This run uses the IHP SG13G2 PDK with a modified .lib file. The gates' delay, capacitance and power values were changed, so the results differ from those of the original IHP SG13G2. The other PDK files (.lef, .gds, wire RC) are unchanged.

## src/rtl/upc_serial_tx.sv

```systemverilog
// upc_serial_tx: 4-entry item FIFO feeding a 7-bit serial framer.
// Frame: start 0, U P C M (MSB first), even parity, stop 1; each bit
// held BAUD_DIV clocks. Back-to-back frames run with no idle gap.
module upc_serial_tx #(
    parameter int BAUD_DIV = 4
) (
    input  logic       clk,
    input  logic       reset,
    input  logic       in_valid,
    output logic       in_ready,
    input  logic [2:0] upc,
    input  logic       mark,
    output logic       tx,
    output logic       busy,
    output logic [2:0] count,
    output logic       sent
);

    typedef enum logic [2:0] {IDLE, START, DATA, PARITY, STOP} state_t;

    state_t     state, state_n;
    logic [3:0] mem [4];
    logic [1:0] wr_ptr, rd_ptr;
    logic       push, pop;
    logic [3:0] baud_cnt, baud_cnt_n;
    logic       bit_last;
    logic [1:0] bit_idx, bit_idx_n;
    logic [3:0] shreg, shreg_n;
    logic       tx_n;

    // Ready comes from the registered count only, so a pop in the same
    // cycle never frees a slot for a push while full.
    assign in_ready = (count != 3'd4);
    assign push     = in_valid && in_ready && !reset;
    assign bit_last = (baud_cnt == 4'(BAUD_DIV - 1));
    assign busy     = (state != IDLE);
    assign sent     = (state == STOP) && bit_last;

    // FIFO storage write; contents need no reset since count gates reads
    always_ff @(posedge clk) begin
        if (push)
            mem[wr_ptr] <= {upc, mark};
    end

    // FIFO pointers and occupancy
    always_ff @(posedge clk) begin
        if (reset) begin
            wr_ptr <= 2'd0;
            rd_ptr <= 2'd0;
            count  <= 3'd0;
        end else begin
            if (push) wr_ptr <= wr_ptr + 2'd1;
            if (pop)  rd_ptr <= rd_ptr + 2'd1;
            case ({push, pop})
                2'b10:   count <= count + 3'd1;
                2'b01:   count <= count - 3'd1;
                default: count <= count;
            endcase
        end
    end

    // Next state, pop decision and next line level
    always_comb begin
        state_n    = state;
        bit_idx_n  = bit_idx;
        shreg_n    = shreg;
        pop        = 1'b0;
        baud_cnt_n = (state == IDLE || bit_last) ? 4'd0 : baud_cnt + 4'd1;
        case (state)
            IDLE: begin
                if (count != 3'd0) begin
                    pop       = 1'b1;
                    shreg_n   = mem[rd_ptr];
                    bit_idx_n = 2'd0;
                    state_n   = START;
                end
            end
            START: begin
                if (bit_last) begin
                    state_n   = DATA;
                    bit_idx_n = 2'd0;
                end
            end
            DATA: begin
                if (bit_last) begin
                    if (bit_idx == 2'd3) state_n = PARITY;
                    else                 bit_idx_n = bit_idx + 2'd1;
                end
            end
            PARITY: begin
                if (bit_last) state_n = STOP;
            end
            STOP: begin
                if (bit_last) begin
                    // Chain straight into the next frame when work is queued
                    if (count != 3'd0) begin
                        pop       = 1'b1;
                        shreg_n   = mem[rd_ptr];
                        bit_idx_n = 2'd0;
                        state_n   = START;
                    end else begin
                        state_n = IDLE;
                    end
                end
            end
            default: state_n = IDLE;
        endcase

        // Line level is registered from the next state so tx always
        // matches the state it is being driven for.
        case (state_n)
            START:   tx_n = 1'b0;
            DATA:    tx_n = shreg_n[~bit_idx_n];
            PARITY:  tx_n = ^shreg_n;
            default: tx_n = 1'b1;
        endcase
    end

    // Framer state registers; reset aborts any frame in progress
    always_ff @(posedge clk) begin
        if (reset) begin
            state    <= IDLE;
            baud_cnt <= 4'd0;
            bit_idx  <= 2'd0;
            shreg    <= 4'd0;
            tx       <= 1'b1;
        end else begin
            state    <= state_n;
            baud_cnt <= baud_cnt_n;
            bit_idx  <= bit_idx_n;
            shreg    <= shreg_n;
            tx       <= tx_n;
        end
    end

endmodule

```

## config.mk

```make
export PLATFORM = ihp-sg13g2
export DESIGN_NAME = upc_serial_tx
export DESIGN_NICKNAME = d
export VERILOG_FILES = /design/src/rtl/upc_serial_tx.sv
export SDC_FILE = /design/constraint.sdc
export NUM_CORES = 1
export LEC_CHECK = 0
export ABC_AREA = 1
export BUFFER_PORTS_ARGS = -buffer_cell sg13g2_buf_2
export CORE_MARGIN = 25
export CORE_UTILIZATION = 54
export CTS_CLUSTER_SIZE = 5
export DETAILED_ROUTE_END_ITERATION = 10
export GPL_TIMING_DRIVEN = 0
export LIB_FILES = /design/modified/sg13g2_stdcell_typ_1p20V_25C.lib
export PLACE_DENSITY = 0.8
export SLEW_MARGIN = 10
export SYNTH_ARGS = -nofsm -noshare
export SYNTH_HDL_FRONTEND = slang
export SYNTH_SLANG_ARGS = --single-unit
```

## constraint.sdc

```tcl
create_clock -name clk -period 0.9 [get_ports clk]
set_input_delay 0.225 -clock clk [delete_from_list [all_inputs] [get_ports clk]]
set_output_delay 0.225 -clock clk [all_outputs]
set_load 0.01 [all_outputs]
```

## ihp-sg13g2_excerpts/config.mk

```make
# Some lines of ihp-sg13g2/config.mk
# A value set with ?= is a default, which the design's own settings replace.
export DONT_USE_CELLS += \
sg13g2_lgcp_1 \
sg13g2_sighold \
sg13g2_slgcp_1 \
sg13g2_dfrbp_2
export IO_PLACER_V ?= Metal2
export IO_PLACER_H ?= Metal3
export MIN_ROUTING_LAYER    ?= Metal2
export MAX_ROUTING_LAYER    ?= Metal5
```

## ihp-sg13g2_excerpts/tech.lef

```lef
# Some lines of ihp-sg13g2/lef/sg13g2_tech.lef
LAYER Metal2
  TYPE ROUTING ;
  DIRECTION VERTICAL ;
  PITCH 0.48 ;
  WIDTH 0.20 ;
END Metal2
LAYER Metal3
  TYPE ROUTING ;
  DIRECTION HORIZONTAL ;
  PITCH 0.42 ;
  WIDTH 0.20 ;
END Metal3
LAYER Metal4
  TYPE ROUTING ;
  DIRECTION VERTICAL ;
  PITCH 0.48 ;
  WIDTH 0.20 ;
END Metal4
LAYER Metal5
  TYPE ROUTING ;
  DIRECTION HORIZONTAL ;
  PITCH 0.42 ;
  WIDTH 0.20 ;
END Metal5
# Some lines of ihp-sg13g2/lef/sg13g2_stdcell.lef
SITE CoreSite
  CLASS CORE ;
  SIZE 0.48 BY 3.78 ;
END CoreSite
```

## ihp-sg13g2_excerpts/setRC.tcl

```tcl
# Some lines of ihp-sg13g2/setRC.tcl
# kohm/um and pF/um, for estimates until the routed wires are extracted.
set_layer_rc -layer Metal2 -resistance 2.53519E-03 -capacitance 1.69121E-04
set_layer_rc -layer Metal3 -resistance 1.54329E-03 -capacitance 1.82832E-04
set_layer_rc -layer Metal4 -resistance 6.31424E-04 -capacitance 1.66454E-04
set_layer_rc -layer Metal5 -resistance 6.84051E-04 -capacitance 8.57431E-05
set_wire_rc -signal -resistance 2.07259E-03 -capacitance 1.73072E-04
set_wire_rc -clock -resistance 2.48603E-03 -capacitance 1.44812E-04
```

## ihp-sg13g2_excerpts/modified/cells.lib

```liberty
/* Modified .lib (not the original IHP SG13G2 values) */
/* An excerpt, not the whole library; the values are the modified ones that the flow read. It holds,
   for a selection of cell families, the type with the most total area after synthesis of the first
   run. Some cells of the worst setup path after layout of the first run are included. Some of that
   path's arcs have their delay table, with only the index points near the path's slews and loads.
   Of an arc's conditions, only those that set its delay on the path are kept. Further tables are
   examples, with their first few index points only. Everything else is left out. */
/* /design/modified/sg13g2_stdcell_typ_1p20V_25C.lib (modified) */
library (sg13g2_stdcell_typ_1p20V_25C) {
  delay_model : table_lookup;
  capacitive_load_unit (1,pf);
  leakage_power_unit : "1pW";
  time_unit : "1ns";
  voltage_unit : "1V";
  nom_voltage : 1.2;
  power_lut_template (POWER_7x7ds1) {
    variable_1 : input_transition_time;
    variable_2 : total_output_net_capacitance;
  }
  lu_table_template (TIMING_DELAY_7x7ds1) {
    variable_1 : input_net_transition;
    variable_2 : total_output_net_capacitance;
  }
  power_lut_template (passive_POWER_7x1ds1) {
    variable_1 : input_transition_time;
  }
  cell (sg13g2_a21oi_1) {
    area : 9.072;
    cell_leakage_power : 196.9;
    pin (Y) {
      direction : "output";
      function : "!((A1*A2)+B1)";
      timing () {
        related_pin : "A1";
        timing_sense : negative_unate;
        timing_type : combinational;
        cell_rise (TIMING_DELAY_7x7ds1) {
          index_1 ("0.0186, 0.0966, 0.174");
          index_2 ("0.001, 0.0234");
          values ( \
            "0.0445647, 0.169768", \
            "0.0690154, 0.200604", \
            "0.0823998, 0.226529" \
          );
        }
      }
    }
    pin (A1) {
      direction : "input";
      capacitance : 0.00253169;
    }
    pin (A2) {
      direction : "input";
      capacitance : 0.00256157;
    }
    pin (B1) {
      direction : "input";
      capacitance : 0.00241776;
    }
  }
  cell (sg13g2_and3_1) {
    area : 12.7008;
    cell_leakage_power : 256.659;
    pin (X) {
      direction : "output";
      function : "(A*B*C)";
      timing () {
        related_pin : "A";
        timing_sense : positive_unate;
        timing_type : combinational;
        cell_rise (TIMING_DELAY_7x7ds1) {
          index_1 ("0.0186, 0.0966");
          index_2 ("0.001, 0.0234");
          values ( \
            "0.0575363, 0.105925", \
            "0.077888, 0.126604" \
          );
        }
      }
    }
    pin (A) {
      direction : "input";
      capacitance : 0.00215536;
    }
    pin (B) {
      direction : "input";
      capacitance : 0.00213725;
    }
    pin (C) {
      direction : "input";
      capacitance : 0.00214411;
    }
  }
  cell (sg13g2_buf_1) {
    area : 7.2576;
    cell_leakage_power : 228.356;
    pin (X) {
      direction : "output";
      function : "A";
    }
    pin (A) {
      direction : "input";
      capacitance : 0.00165227;
    }
  }
  cell (sg13g2_buf_8) {
    area : 23.5872;
    pin (X) {
      direction : "output";
      function : "A";
      timing () {
        related_pin : "A";
        timing_sense : positive_unate;
        timing_type : combinational;
        cell_fall (TIMING_DELAY_7x7ds1) {
          index_1 ("0.0186, 0.0966");
          index_2 ("0.001, 0.1872, 0.312");
          values ( \
            "0.0397157, 0.0810079, 0.10351", \
            "0.0631247, 0.105179, 0.127719" \
          );
        }
      }
    }
    pin (A) {
      direction : "input";
      capacitance : 0.00625302;
    }
  }
  cell (sg13g2_dfrbpq_1) {
    area : 48.9888;
    cell_leakage_power : 872.982;
    pin (Q) {
      direction : "output";
      function : "IQ";
    }
    pin (CLK) {
      direction : "input";
      capacitance : 0.00282507;
      internal_power () {
        rise_power (passive_POWER_7x1ds1) {
          index_1 ("0.0186, 0.0966, 0.174");
          values ( \
            "0.0101631, 0.00980766, 0.00983195" \
          );
        }
      }
    }
    pin (D) {
      direction : "input";
      capacitance : 0.00144801;
    }
    pin (RESET_B) {
      direction : "input";
      capacitance : 0.00518839;
    }
    ff (IQ,IQN) {
      clear : "RESET_B'";
      clocked_on : "CLK";
      next_state : "D";
    }
  }
  cell (sg13g2_dfrbpq_2) {
    area : 50.8032;
    pin (Q) {
      direction : "output";
      function : "IQ";
      timing () {
        related_pin : "CLK";
        timing_sense : non_unate;
        timing_type : rising_edge;
        cell_rise (TIMING_DELAY_7x7ds1) {
          index_1 ("0.0186, 0.0966");
          index_2 ("0.001, 0.0468");
          values ( \
            "0.154081, 0.220105", \
            "0.188626, 0.254642" \
          );
        }
      }
    }
    pin (CLK) {
      direction : "input";
      capacitance : 0.00283464;
    }
    pin (D) {
      direction : "input";
      capacitance : 0.00145175;
    }
    pin (RESET_B) {
      direction : "input";
      capacitance : 0.00523333;
    }
    ff (IQ,IQN) {
      clear : "RESET_B'";
      clocked_on : "CLK";
      next_state : "D";
    }
  }
  cell (sg13g2_inv_1) {
    area : 5.4432;
    cell_leakage_power : 86.9444;
    pin (Y) {
      direction : "output";
      function : "!(A)";
    }
    pin (A) {
      direction : "input";
      capacitance : 0.00215059;
    }
  }
  cell (sg13g2_inv_2) {
    area : 7.2576;
    pin (Y) {
      direction : "output";
      function : "!(A)";
      timing () {
        related_pin : "A";
        timing_sense : negative_unate;
        timing_type : combinational;
        cell_rise (TIMING_DELAY_7x7ds1) {
          index_1 ("0.0186, 0.0966");
          index_2 ("0.001, 0.0468, 0.078");
          values ( \
            "0.0110867, 0.0522673, 0.0790804", \
            "0.0208714, 0.0785639, 0.106452" \
          );
        }
      }
    }
    pin (A) {
      direction : "input";
      capacitance : 0.00425616;
    }
  }
  cell (sg13g2_nand2_1) {
    area : 7.2576;
    cell_leakage_power : 99.1196;
    pin (Y) {
      direction : "output";
      function : "!(A*B)";
      timing () {
        related_pin : "A";
        timing_sense : negative_unate;
        timing_type : combinational;
        cell_fall (TIMING_DELAY_7x7ds1) {
          index_1 ("0.0186, 0.0966, 0.174");
          index_2 ("0.001, 0.0234, 0.039");
          values ( \
            "0.0253254, 0.104279, 0.157822", \
            "0.0444622, 0.139103, 0.193349", \
            "0.0552491, 0.169006, 0.22696" \
          );
        }
      }
      internal_power () {
        related_pin : "B";
        rise_power (POWER_7x7ds1) {
          index_1 ("0.0186, 0.0966, 0.174");
          index_2 ("0.001, 0.0234, 0.039");
          values ( \
            "0.00199488, 0.00214576, 0.00212052", \
            "0.00183887, 0.00200654, 0.00201186", \
            "0.00195784, 0.00194348, 0.00198143" \
          );
        }
      }
    }
    pin (A) {
      direction : "input";
      capacitance : 0.00225103;
    }
    pin (B) {
      direction : "input";
      capacitance : 0.00232293;
    }
  }
  cell (sg13g2_nor2_1) {
    area : 7.2576;
    cell_leakage_power : 97.8497;
    pin (Y) {
      direction : "output";
      function : "!(A+B)";
      timing () {
        related_pin : "A";
        timing_sense : negative_unate;
        timing_type : combinational;
        cell_rise (TIMING_DELAY_7x7ds1) {
          index_1 ("0.0186, 0.0966, 0.174");
          index_2 ("0.001, 0.0234, 0.039");
          values ( \
            "0.0390115, 0.160813, 0.244307", \
            "0.0610179, 0.189757, 0.273533", \
            "0.0729752, 0.215012, 0.299856" \
          );
        }
      }
    }
    pin (A) {
      direction : "input";
      capacitance : 0.00301027;
    }
    pin (B) {
      direction : "input";
      capacitance : 0.00288987;
    }
  }
  cell (sg13g2_o21ai_1) {
    area : 9.072;
    cell_leakage_power : 148.169;
    pin (Y) {
      direction : "output";
      function : "!((A1+A2)*B1)";
      timing () {
        related_pin : "A1";
        timing_sense : negative_unate;
        timing_type : combinational;
        cell_rise (TIMING_DELAY_7x7ds1) {
          index_1 ("0.0186, 0.0966");
          index_2 ("0.001, 0.0234");
          values ( \
            "0.0494627, 0.165484", \
            "0.0705577, 0.189464" \
          );
        }
      }
      internal_power () {
        related_pin : "B1";
        rise_power (POWER_7x7ds1) {
          index_1 ("0.0186, 0.0966");
          index_2 ("0.001, 0.0234");
          values ( \
            "0.00139817, 0.00182217", \
            "0.00127155, 0.00162731" \
          );
        }
      }
    }
    pin (A1) {
      direction : "input";
      capacitance : 0.00320297;
    }
    pin (A2) {
      direction : "input";
      capacitance : 0.00317357;
    }
    pin (B1) {
      direction : "input";
      capacitance : 0.00304915;
    }
  }
  cell (sg13g2_or3_1) {
    area : 12.7008;
    cell_leakage_power : 137.773;
    pin (X) {
      direction : "output";
      function : "(A+B+C)";
      timing () {
        related_pin : "A";
        timing_sense : positive_unate;
        timing_type : combinational;
        cell_rise (TIMING_DELAY_7x7ds1) {
          index_1 ("0.0186, 0.0966, 0.174");
          index_2 ("0.001, 0.0234");
          values ( \
            "0.0367971, 0.0753523", \
            "0.0601019, 0.0988819", \
            "0.0759462, 0.115349" \
          );
        }
      }
    }
    pin (A) {
      direction : "input";
      capacitance : 0.00272394;
    }
    pin (B) {
      direction : "input";
      capacitance : 0.00265401;
    }
    pin (C) {
      direction : "input";
      capacitance : 0.00252323;
    }
  }
  cell (sg13g2_tiehi) {
    area : 7.2576;
    cell_leakage_power : 68.518;
    pin (L_HI) {
      direction : "output";
      function : "1";
    }
  }
  cell (sg13g2_xnor2_1) {
    area : 14.5152;
    cell_leakage_power : 385.639;
    pin (Y) {
      direction : "output";
      function : "!(A^B)";
      timing () {
        related_pin : "B";
        timing_sense : positive_unate;
        timing_type : combinational;
        when : "A";
        cell_fall (TIMING_DELAY_7x7ds1) {
          index_1 ("0.0186, 0.0966");
          index_2 ("0.001, 0.0234");
          values ( \
            "0.0431639, 0.097914", \
            "0.0623748, 0.118573" \
          );
        }
      }
    }
    pin (A) {
      direction : "input";
      capacitance : 0.00432878;
    }
    pin (B) {
      direction : "input";
      capacitance : 0.003918;
    }
  }
}
```

Results with the modified .lib:
======== Cells and area after synthesis of the first run, for the excerpt's cell types ========
instances and area
  cell type                      number  area of all instances (um^2)
  dfrbpq_1                       39      1910.6
  nand2_1                        72      522.5
  o21ai_1                        28      254.0
  inv_1                          40      217.7
  nor2_1                         8       58.1
  xnor2_1                        4       58.1
  a21oi_1                        3       27.2
  and3_1                         2       25.4
  buf_1                          2       14.5
  or3_1                          1       12.7
  inv_2                          1       7.3
  tiehi                          1       7.3
  types not in the excerpt (12)  58      575.2
  all cells                      259     3690.5

======== Slew, load and delay along the final worst setup path of the first run ========
Extracted parasitics: loads include the wires, and delays are computed at the effective capacitance, not at the whole load.
launch
  path kind ............................... register -> register
  clock arrival at the launching flip-flop .. 0.1242 ns
arcs
  cell type  timing arc  edge in and out  input wire delay (ns)  input slew (ns)  load (pF)  cell delay (ns)
  dfrbpq_2   CLK to Q    rise to rise     0.0000                 0.0249           0.0123     0.1732
  nand2_2    B to Y      rise to fall     0.0001                 0.0357           0.0154     0.0596
  inv_2      A to Y      fall to rise     0.0002                 0.0500           0.0059     0.0201
  nand2_2    B to Y      rise to fall     0.0000                 0.0154           0.0197     0.0612
  nand2_2    B to Y      fall to rise     0.0003                 0.0597           0.0093     0.0428
  nand2_2    B to Y      rise to fall     0.0001                 0.0325           0.0086     0.0460
  buf_8      A to X      fall to fall     0.0000                 0.0313           0.0516     0.0545
  nand2b_1   B to Y      fall to rise     0.0007                 0.0214           0.0083     0.0405
  nand2_2    B to Y      rise to fall     0.0001                 0.0390           0.0141     0.0582
  xnor2_1    B to Y      fall to fall     0.0001                 0.0447           0.0079     0.0666
  xnor2_1    A to Y      fall to fall     0.0001                 0.0389           0.0032     0.0540
  nand2_1    A to Y      fall to rise     0.0000                 0.0254           0.0031     0.0257
  nand2_1    A to Y      rise to fall     0.0000                 0.0270           0.0031     0.0348
  inv_1      A to Y      fall to rise     0.0000                 0.0266           0.0054     0.0221
  nand2_2    B to Y      rise to fall     0.0000                 0.0189           0.0047     0.0349
  nand2_2    A to Y      fall to rise     0.0000                 0.0232           0.0026     0.0201
end of the path
  data arrival time ....................... 0.9404 ns
  required time ........................... 0.9196 ns
  slack ................................... -0.0208 ns

Results with the modified .lib:
==> results of run 1 <==
where the power goes:
part	internal [mW]	switching (mW)
sequential	2.80	0.170
combinational	0.852	1.10
clock	0.302	0.353
total	3.95	1.63
state kept, by name, indices dropped and copies added, names as in the netlist, named ones only:
signal    cells
baud_cnt      4
bit_idx       2
count         3
mem          16
rd_ptr        2
shreg         4
state         3
tx            1
wr_ptr        2
per-layer routing:
layer	share of wire [%]	routed length, um	global-route usage, %
Metal2	56	3260	12.3
Metal5	0	0	0
Metal4	4.5	266	0
Metal3	40	2340	7.23
logic make-up (layout without fill, tap and decap cells):
family                 count (synthesis)  after routing
AND/OR/NAND/NOR                      140            140
buffers and inverters                 44             85
flip-flops                            39             39
AO/OA/AOI/OAI                         31             31
XOR/XNOR                               4              4
other                                  1             39
final timing paths:
| path | from | endpoint | slack (ns) | depth (start not counted) |
|---|---|---|---|---|
| max | baud_cnt[0]$_SDFF_PP0_ | tx$_SDFF_PP1_ | -0.02 | 15 |
| min | reset | bit_idx[1]$_SDFF_PP0_ | 0.20 | 2 |
| max reg2reg | baud_cnt[0]$_SDFF_PP0_ | tx$_SDFF_PP1_ | -0.02 | 15 |
| min reg2reg | baud_cnt[0]$_SDFF_PP0_ | baud_cnt[0]$_SDFF_PP0_ | 0.24 | 1 |
per-stage QoR:
| step | std cells | setup TNS, ns | area [um^2] |
|---|---|---|---|
| after floorplan | 297 | 0 | 3970 |
| after global placement | 310 | -0.775 | 4080 |
| after detailed placement | 314 | -0.821 | 4110 |
| after CTS | 332 | 0 | 4330 |
| after global routing | 338 | -0.0914 | 4460 |
| final | 338 | -0.0208 | 4460 |
cell usage after synthesis:
cell type | instances | area share, %
or3_1 | 1 | 0.34
buf_1 | 2 | 0.39
nor2_1 | 8 | 1.6
dfrbpq_1 | 39 | 52
nand4_1 | 2 | 0.59
o21ai_1 | 28 | 6.9
xnor2_1 | 4 | 1.6
inv_4 | 1 | 0.29
and3_1 | 2 | 0.69
nand2_2 | 14 | 4.1
nor3_1 | 1 | 0.25
nand2b_1 | 9 | 2.2
and2_1 | 1 | 0.25
or2_2 | 1 | 0.29
inv_2 | 1 | 0.20
a21oi_1 | 3 | 0.74
nor2_2 | 2 | 0.59
nand2_1 | 72 | 14
nor2b_1 | 2 | 0.49
nand3b_1 | 2 | 0.69
nand2b_2 | 1 | 0.39
nand3_1 | 22 | 5.4
tiehi | 1 | 0.20
inv_1 | 40 | 5.9
critical path, stage by stage (launching register included):
cell      delay (ns)
dfrbpq_2        0.17
nand2_2         0.06
inv_2           0.02
nand2_2         0.06
nand2_2         0.04
nand2_2         0.05
buf_8           0.05
nand2b_1        0.04
nand2_2         0.06
xnor2_1         0.07
xnor2_1         0.05
nand2_1         0.03
nand2_1         0.03
inv_1           0.02
nand2_2         0.03
nand2_2         0.02
cell type report:
class / instances / share of cell area [%]
multi-input combinational: 175 / 35.1
tie: 39 / 6.35
inverter: 42 / 5.70
buffer: 2 / 0.326
timing repair buffer: 31 / 6.19
clock buffer: 10 / 3.26
sequential: 39 / 43.1
timing repair:
| item | in CTS | in global routing |
|---|---|---|
| endpoints found under the setup margin | 4 | 20 |
| gates resized for setup | 6 | 26 |
| pin swaps | 3 | 15 |
| endpoints found under the hold margin | 0 | 0 |
| setup buffers | 8 | 8 |
| hold buffers | 0 | 0 |
==> impl_metrics.yaml, run 1 <==
status:
  outcome: "finished, violations left"
  violations: "setup timing"
die:
  initial_core_util_pct: 56.6
  io_pins: 14
  dieHeight_um: 133
  dieArea_mm2: 0.0176
  tap_cells: 0
  die_x_um: 133
  rows: 21
  core_mm2: 0.00652
detailed_routing:
  num_vias: 1733
  wire_per_inst_um: 17.4
  drt_iter0_drc: 83
  avgViaCountPerCell: 5.13
  drtPass1Iterations: 4
  drc: 0
  ant_nets: 0
  finalWirelength_um: 5870
critical_path:
  critPathMaxFanout: 8
  worstPathRequired_ns: 0.92
  end_kind: "register"
  path_class: "register to register"
  critPathArrivalTime_ns: 0.94
  critPathLaunchType: "register"
place:
  place_congestion: 0.464
  pre_cts_ws_ns: -0.105
  hpwl_um: 4300
  port_buffers: 13
global_routing:
  grt_pass1_wl_um: 9420
  grt_use_total_pct: 4.73
  gr-total-overflow: 0
  grt_max_degree: 9
  grt_pass1_vias: 1727
  antenna_found_initial: 0
sta:
  setup_violations: 1
  worst_slew_pin_slew_ns: 0.107
  hold_slack_ns: 0.199
  hold_viol: 0
  fmax_mhz: 1090
  max-slew-margin-rel_pct: 95.7
  drv_fanout: 0
  period_share_pct: 102
  rsz0062_at_grt: "yes"
  finalMaxSlewViolations: 0
  worst_slack_ns: -0.0208
  fin_worst_skew_ns: 0.00242
  fin_crit_ns: 0.921
clock_tree:
  worstSkewPairLatency_ns: 0.12
  clockBufferDepth: 2
  htreeDepth: 3
  cts.sinks: 39
  cts-buffers-inserted: 9
  cts_root_buf: "buf_4"
  cts.clk_slew.worst_paths_ns: 0.03
  cts_tree: "done"
layout:
  antennaDiodeCount: 0
  final_common_cell: "nand2_1"
  num-nets-final: 346
  seq_area_mm2: 0.00192
  drive_gt1_share_pct: 21.6
  n_fill_cell: 328
  multi_input_area_mm2: 0.00157
  area_delta_synth_final_pct: 20.8
  layout_common_cells: "nand2_1, tiehi, inv_1, dfrbpq_1, o21ai_1"
  fin_util_pct: 68.4
job:
  cap_violations: 0
logic_synthesis:
  synth_compound_area_share_pct: 7.62
  synth-simple-area-share_pct: 32.1
  yosysSeqAreaShare_pct: 51.8
  synth_warnings: 1
  syn_area_mm2: 0.00369
  synth_seq_cells: 39
  synthMuxAreaShare_pct: 0
  synth_cells: 259
  syn-mean-instance-area_um2: 14.2
  synth_comb_area_leader: "simple AND/OR/NAND/NOR gates"
  synthDistinctLibCells: 24
  synth_xor_area_share_pct: 1.57
power:
  leakage_nw: 196
  power.density_mw_per_mm2: 1250
  ir_drop_v: 0.0118
  p_total_mw: 5.58
min_path:
  min_path_type: "primary input to register"
No activity file was read; power rests on OpenSTA's default activity.
==> inputs of run 2 (changes only) <==
--- a/config.mk
+++ b/config.mk
@@ -5,15 +5,14 @@
 export SDC_FILE = /design/constraint.sdc
 export NUM_CORES = 1
 export LEC_CHECK = 0
-export ABC_AREA = 1
 export BUFFER_PORTS_ARGS = -buffer_cell sg13g2_buf_2
 export CORE_MARGIN = 25
-export CORE_UTILIZATION = 54
+export CORE_UTILIZATION = 53
 export CTS_CLUSTER_SIZE = 5
 export DETAILED_ROUTE_END_ITERATION = 10
 export GPL_TIMING_DRIVEN = 0
 export LIB_FILES = /design/modified/sg13g2_stdcell_typ_1p20V_25C.lib
-export PLACE_DENSITY = 0.8
+export PLACE_DENSITY = 0.79
 export SLEW_MARGIN = 10
 export SYNTH_ARGS = -nofsm -noshare
 export SYNTH_HDL_FRONTEND = slang
Results with the modified .lib:
==> run 2 against run 1 <==
The run still ends with setup timing unresolved; worst hold slack better by 0.013 ns; count of clock-buffer cells in the layout grew 6; sequential share of layout area fell by 0.93 points; final cell count decreased by 18%; largest cell class unchanged; largest power group unchanged.
==> impl_metrics.yaml, run 2 <==
status:
  outcome: "finished, violations left"
  violations: "setup timing"
layout:
  layout.cells.non_filler: 278
  drive_gt1_share_pct: 23.0
  final_common_cell: "tiehi"
  num-nets-final: 280
  largest_register: "mem"
  antennaDiodeCount: 0
  layout_common_cells: "tiehi, buf_1, dfrbpq_1, buf_2, mux2_1"
  area_delta_synth_final_pct: 25.9
  largest_registers: "mem x16, baud_cnt x4, shreg x4"
  largest_reg_flops: 16
power:
  leakage_nw: 213
  ir_drop_v: 0.00639
  p_int_mw: 3.79
  p_sw_mw: 1.11
  power.density_mw_per_mm2: 1070
  power_frac_comb_pct: 29.3
  p_seq_share_pct: 55.4
  p_sw_share_pct: 22.6
  clkPwrFrac_pct: 15.3
detailed_routing:
  drt_iter0_drc: 51
  wl_metal3_um: 2080
  drt-metal2-wl_um: 3650
  avgViaCountPerCell: 5.21
  ant_nets: 0
  drc: 0
  num_vias: 1449
  drtPass1Iterations: 4
  wl_metal4_um: 78
  highest_layer: "Metal4"
  finalWirelength_um: 5820
  wire_per_inst_um: 20.9
logic_synthesis:
  yosysSeqAreaShare_pct: 52.7
  syn_area_mm2: 0.00363
  syn-mean-instance-area_um2: 20.3
  synthDistinctLibCells: 35
  synth_cells: 179
  synth_seq_cells: 39
  synth_warnings: 1
  synthFlopType: "dfrbpq_1"
  synth_top_area_cell: "dfrbpq_1"
  yosysTopAreaCellShare_pct: 52.7
  synthTopCellsByArea: "dfrbpq_1, mux2_1, xnor2_1"
  synth.most_common_cell: "dfrbpq_1"
  synth_commonest_cells: "dfrbpq_1, mux2_1, nor2_1, nand2_1, xnor2_1"
global_routing:
  grt_max_degree: 9
  grt_pass1_wl_um: 9210
  antenna_found_initial: 0
  grt_pass1_vias: 1487
  grt_use_total_pct: 4.71
  gr-total-overflow: 0
die:
  rows: 21
  initial_core_util_pct: 55.7
  die_x_um: 133
  core_mm2: 0.00652
  io_pins: 14
  dieHeight_um: 133
  dieArea_mm2: 0.0176
  tap_cells: 0
clock_tree:
  cts.sinks: 39
  cts_tree: "done"
  cts_root_buf: "buf_4"
  worstSkewPairLatency_ns: 0.13
  htreeDepth: 3
  clockBufferDepth: 2
  cts.clk_slew.worst_paths_ns: 0.03
  cts-buffers-inserted: 9
sta:
  setup_violations: 1
  timing.setup.tns_ns: -0.126
  max-slew-margin-rel_pct: 94.6
  finalMaxSlewViolations: 0
  drv_fanout: 0
  worst_slack_ns: -0.126
  fmax_mhz: 975
  fin_worst_skew_ns: 0.00264
  fin_crit_ns: 1.03
  rsz0062_at_grt: "yes"
  hold_viol: 0
  period_share_pct: 114
  hold_slack_ns: 0.212
  worst_slew_pin_slew_ns: 0.136
min_path:
  min_path_type: "primary input to register"
place:
  hpwl_um: 3770
  place_congestion: 0.477
  port_buffers: 13
  dp_cells: 235
critical_path:
  worstPathRequired_ns: 0.91
  path_class: "register to register"
  critPathMaxFanout: 2
  critPathArrivalTime_ns: 1.04
  end_kind: "register"
  critPathLaunchType: "register"
job:
  cap_violations: 0
## run 2: final cells by class
type                    instances  area (um^2)
multi-input cells             118         1520
plain buffers                   8          114
fillers                       294         1950
clock buffers                  16          189
inverters                      10         56.2
flip-flops and latches         39         1920
repair buffers                 48          484
tie cells                      39          283
## run 2: cell families after synthesis
kind of cell | synth area share (%)
simple gates | 15.0
other cells | 0.200
buf+inv | 6.40
compound gates | 5.00
xor+xnor | 4.80
mux | 15.9
flops | 52.7
## run 2: power groups by stage
| stage | Combinational, mW | Sequential, mW | Clock (mW) |
|---|---|---|---|
| finish | 1.43 | 2.71 | 0.750 |
| detailed placement | 1.10 | 2.73 | 0 |
| global placement | 1.07 | 2.73 | 0 |
| floorplan | 0.878 | 2.71 | 0 |
| CTS | 1.19 | 2.72 | 0.770 |
| global route | 1.58 | 2.74 | 0.845 |
## run 2: critical path: stages (launching register included)
cell	delay (ns)
dfrbpq_2	0.17
nor2_2	0.07
a21oi_2	0.06
or4_1	0.11
buf_2	0.05
mux2_2	0.14
nor2b_1	0.07
mux2_1	0.11
a22oi_1	0.08
a22oi_1	0.06
## run 2: final timing paths
kind	startpoint	endpoint	slack, ns	cells after the start
max reg2reg	baud_cnt[2]$_SDFF_PP0_	tx$_SDFF_PP1_	-0.13	9
min reg2reg	rd_ptr[1]$_SDFFE_PP0P_	rd_ptr[1]$_SDFFE_PP0P_	0.28	2
min	reset	state[1]$_SDFF_PP0_	0.21	2
max	baud_cnt[2]$_SDFF_PP0_	tx$_SDFF_PP1_	-0.13	9
## run 2: routing by layer
metal   global-route usage, %  vias to the layer above
Metal5                      0                        -
Metal4                      0                        0
Metal3                   6.58                       20
Metal2                   13.0                      629
Metal1                      -                      800
## run 2: per-stage QoR
| stage | setup WS (ns) | power (mW) | cell area (um^2) | util (%) |
|---|---|---|---|---|
| 2_1_floorplan | -0.0622 | 3.59 | 3920 | - |
| 3_3_place_gp | -0.157 | 3.80 | 4040 | 62.0 |
| 3_5_place_dp | -0.321 | 3.84 | 4080 | 62.6 |
| 4_1_cts | -0.116 | 4.69 | 4380 | 67.3 |
| 5_1_grt | -0.197 | 5.16 | 4570 | 70.1 |
| 6_report | -0.126 | 4.89 | 4570 | 70.1 |
## run 2: repair_timing
item,in CTS,in global routing
setup buffers,17,14
endpoints found under the hold margin,0,0
gates resized for setup,15,15
setup endpoints to repair,20,17
pin swaps,13,12
hold buffers,0,0
==> inputs of run 3 (changes only) <==
--- a/config.mk
+++ b/config.mk
@@ -12,7 +12,7 @@
 export DETAILED_ROUTE_END_ITERATION = 10
 export GPL_TIMING_DRIVEN = 0
 export LIB_FILES = /design/modified/sg13g2_stdcell_typ_1p20V_25C.lib
-export PLACE_DENSITY = 0.79
+export PLACE_DENSITY = 0.77
 export SLEW_MARGIN = 10
 export SYNTH_ARGS = -nofsm -noshare
 export SYNTH_HDL_FRONTEND = slang
Results with the modified .lib:
==> run 3 against run 2 <==
The flow still finishes with violations (setup timing); critical path depth unchanged; combinational power fell by 5%; sequential share of layout area is 0.44 points lower; final area rose by 0.95%; die area did not move; worst setup slack got worse by 0.060 ns; clock skew about the same; sequential power hardly changed; worst hold slack worse by 0.0046 ns; critical path type unchanged; highest routed layer unchanged.
==> impl_metrics.yaml, run 3 (synthesis results as in run 2) <==
layout:
  num-nets-final: 284
  final_common_cell: "tiehi"
  layout_common_cells: "tiehi, buf_1, dfrbpq_1, buf_2, mux2_1"
  antennaDiodeCount: 0
  stdcell_area_mm2: 0.00461
  largest_reg_flops: 16
  area_delta_synth_final_pct: 27.1
  largest_registers: "mem x16, baud_cnt x4, shreg x4"
  fin_util_pct: 70.7
  largest_register: "mem"
  n_fill_cell: 309
  drive_gt1_share_pct: 23.4
critical_path:
  path_class: "register to register"
  crit_path_cell_trace: "and2_2, a21oi_2, or4_1, buf_2, mux2_2, nor2b_1, mux2_1, a22oi_1, a22oi_1"
  critPathMaxFanout: 4
  worstPathRequired_ns: 0.90
  ff2ff_setup_slack_ns: -0.19
  path_depth: 9
  critPathMostFrequentCell: "a22oi_1"
  reg2regPathDepth: 9
  max_stage_delay_ns: 0.16
  cp_slowest_cell: "dfrbpq_1"
  critPathArrivalTime_ns: 1.08
  path_buf_inv: 1
  end_kind: "register"
  path_delay_family: "simple AND/OR/NAND/NOR gates"
  critPathLaunchType: "register"
detailed_routing:
  avgViaCountPerCell: 5.23
  ant_nets: 0
  drt-metal2-wl_um: 3370
  drtPass1Iterations: 4
  wl_metal4_um: 140
  highest_layer: "Metal4"
  wl_metal3_um: 2350
  num_vias: 1476
  drt_iter0_drc: 64
  wire_per_inst_um: 20.8
  finalWirelength_um: 5860
  drc: 0
status:
  violations: "setup timing"
  outcome: "finished, violations left"
sta:
  worst_slew_pin_slew_ns: 0.191
  fin_worst_skew_ns: 0.00225
  finalMaxSlewViolations: 0
  max-slew-margin-rel_pct: 92.4
  setup_violations: 1
  drv_fanout: 0
  hold_slack_ns: 0.208
  hold_viol: 0
  worst_slack_ns: -0.186
  fmax_mhz: 921
  period_share_pct: 121
  rsz0062_at_grt: "yes"
  fin_crit_ns: 1.09
global_routing:
  gr-total-overflow: 0
  grt_pass1_wl_um: 8880
  grt_pass1_vias: 1475
  grt_use_total_pct: 4.64
  antenna_found_initial: 0
  grt_max_degree: 9
clock_tree:
  cts_root_buf: "buf_4"
  clockBufferDepth: 2
  htreeDepth: 3
  cts-buffers-inserted: 9
  worstSkewPairLatency_ns: 0.13
  cts_hold_buf: 0
  cts.clk_slew.worst_paths_ns: 0.03
  cts_tree: "done"
  cts.sinks: 39
die:
  die_x_um: 133
  io_pins: 14
  dieArea_mm2: 0.0176
  dieHeight_um: 133
  tap_cells: 0
  core_mm2: 0.00652
  rows: 21
  initial_core_util_pct: 55.7
min_path:
  min_path_type: "primary input to register"
  hold_depth: 2
job:
  cap_violations: 0
power:
  p_sw_mw: 1.09
  ir_drop_v: 0.00664
  p_sw_share_pct: 22.6
  p_total_mw: 4.82
  clkPwrFrac_pct: 15.4
  power_frac_comb_pct: 28.2
  p_seq_share_pct: 56.4
  leakage_nw: 209
  power.density_mw_per_mm2: 1050
  p_int_mw: 3.73
place:
  port_buffers: 13
  place_congestion: 0.472
  hpwl_um: 3800
  place_area_mm2: 0.00408
==> run 3: timing repair <==
action / 4_1_cts / 5_1_grt
endpoints found under the setup margin: 16 / 26
pin swaps: 9 / 16
gates resized for setup: 13 / 22
setup buffers: 15 / 20
==> run 3: final cells by class <==
cell class	count	area [um^2]	share of cell area (%)
flip-flops and latches	39	1920	41.7
multi-input cells	118	1520	32.9
repair buffers	52	513	11.1
tie cells	39	283	6.14
clock buffers	16	189	4.09
plain buffers	8	125	2.72
inverters	10	61.7	1.34
==> run 3: per-stage QoR <==
| step | worst slack, ns | setup TNS [ns] | instances |
|---|---|---|---|
| floorplan | -0.0622 | -0.0622 | 217 |
| global placement | -0.164 | -0.938 | 230 |
| detailed placement | -0.355 | -1.66 | 235 |
| CTS | -0.169 | -0.194 | 266 |
| global route | -0.248 | -0.573 | 282 |
| finish | -0.186 | -0.186 | 282 |
==> run 3: per-layer routing <==
layer   vias to the layer above  GRT usage, %
Metal5                        -             0
Metal4                        0             0
Metal3                       30          7.09
Metal2                      638          12.0
Metal1                      808             -
==> run 3: path summary, 6_finish.rpt <==
kind / end / start
worst max-delay path: tx$_SDFF_PP1_ / baud_cnt[0]$_SDFF_PP0_
worst min-delay path: state[1]$_SDFF_PP0_ / reset
worst max register to register: tx$_SDFF_PP1_ / baud_cnt[0]$_SDFF_PP0_
worst min register to register: register / rd_ptr[1]$_SDFFE_PP0P_
==> run 3: power by group through the flow <==
stage / sequential (mW) / clock (mW) / combinational (mW)
2_1_floorplan: 2.71 / 0 / 0.878
3_3_place_gp: 2.73 / 0 / 1.08
3_5_place_dp: 2.74 / 0 / 1.10
4_1_cts: 2.72 / 0.768 / 1.22
5_1_grt: 2.75 / 0.849 / 1.50
6_report: 2.72 / 0.745 / 1.36
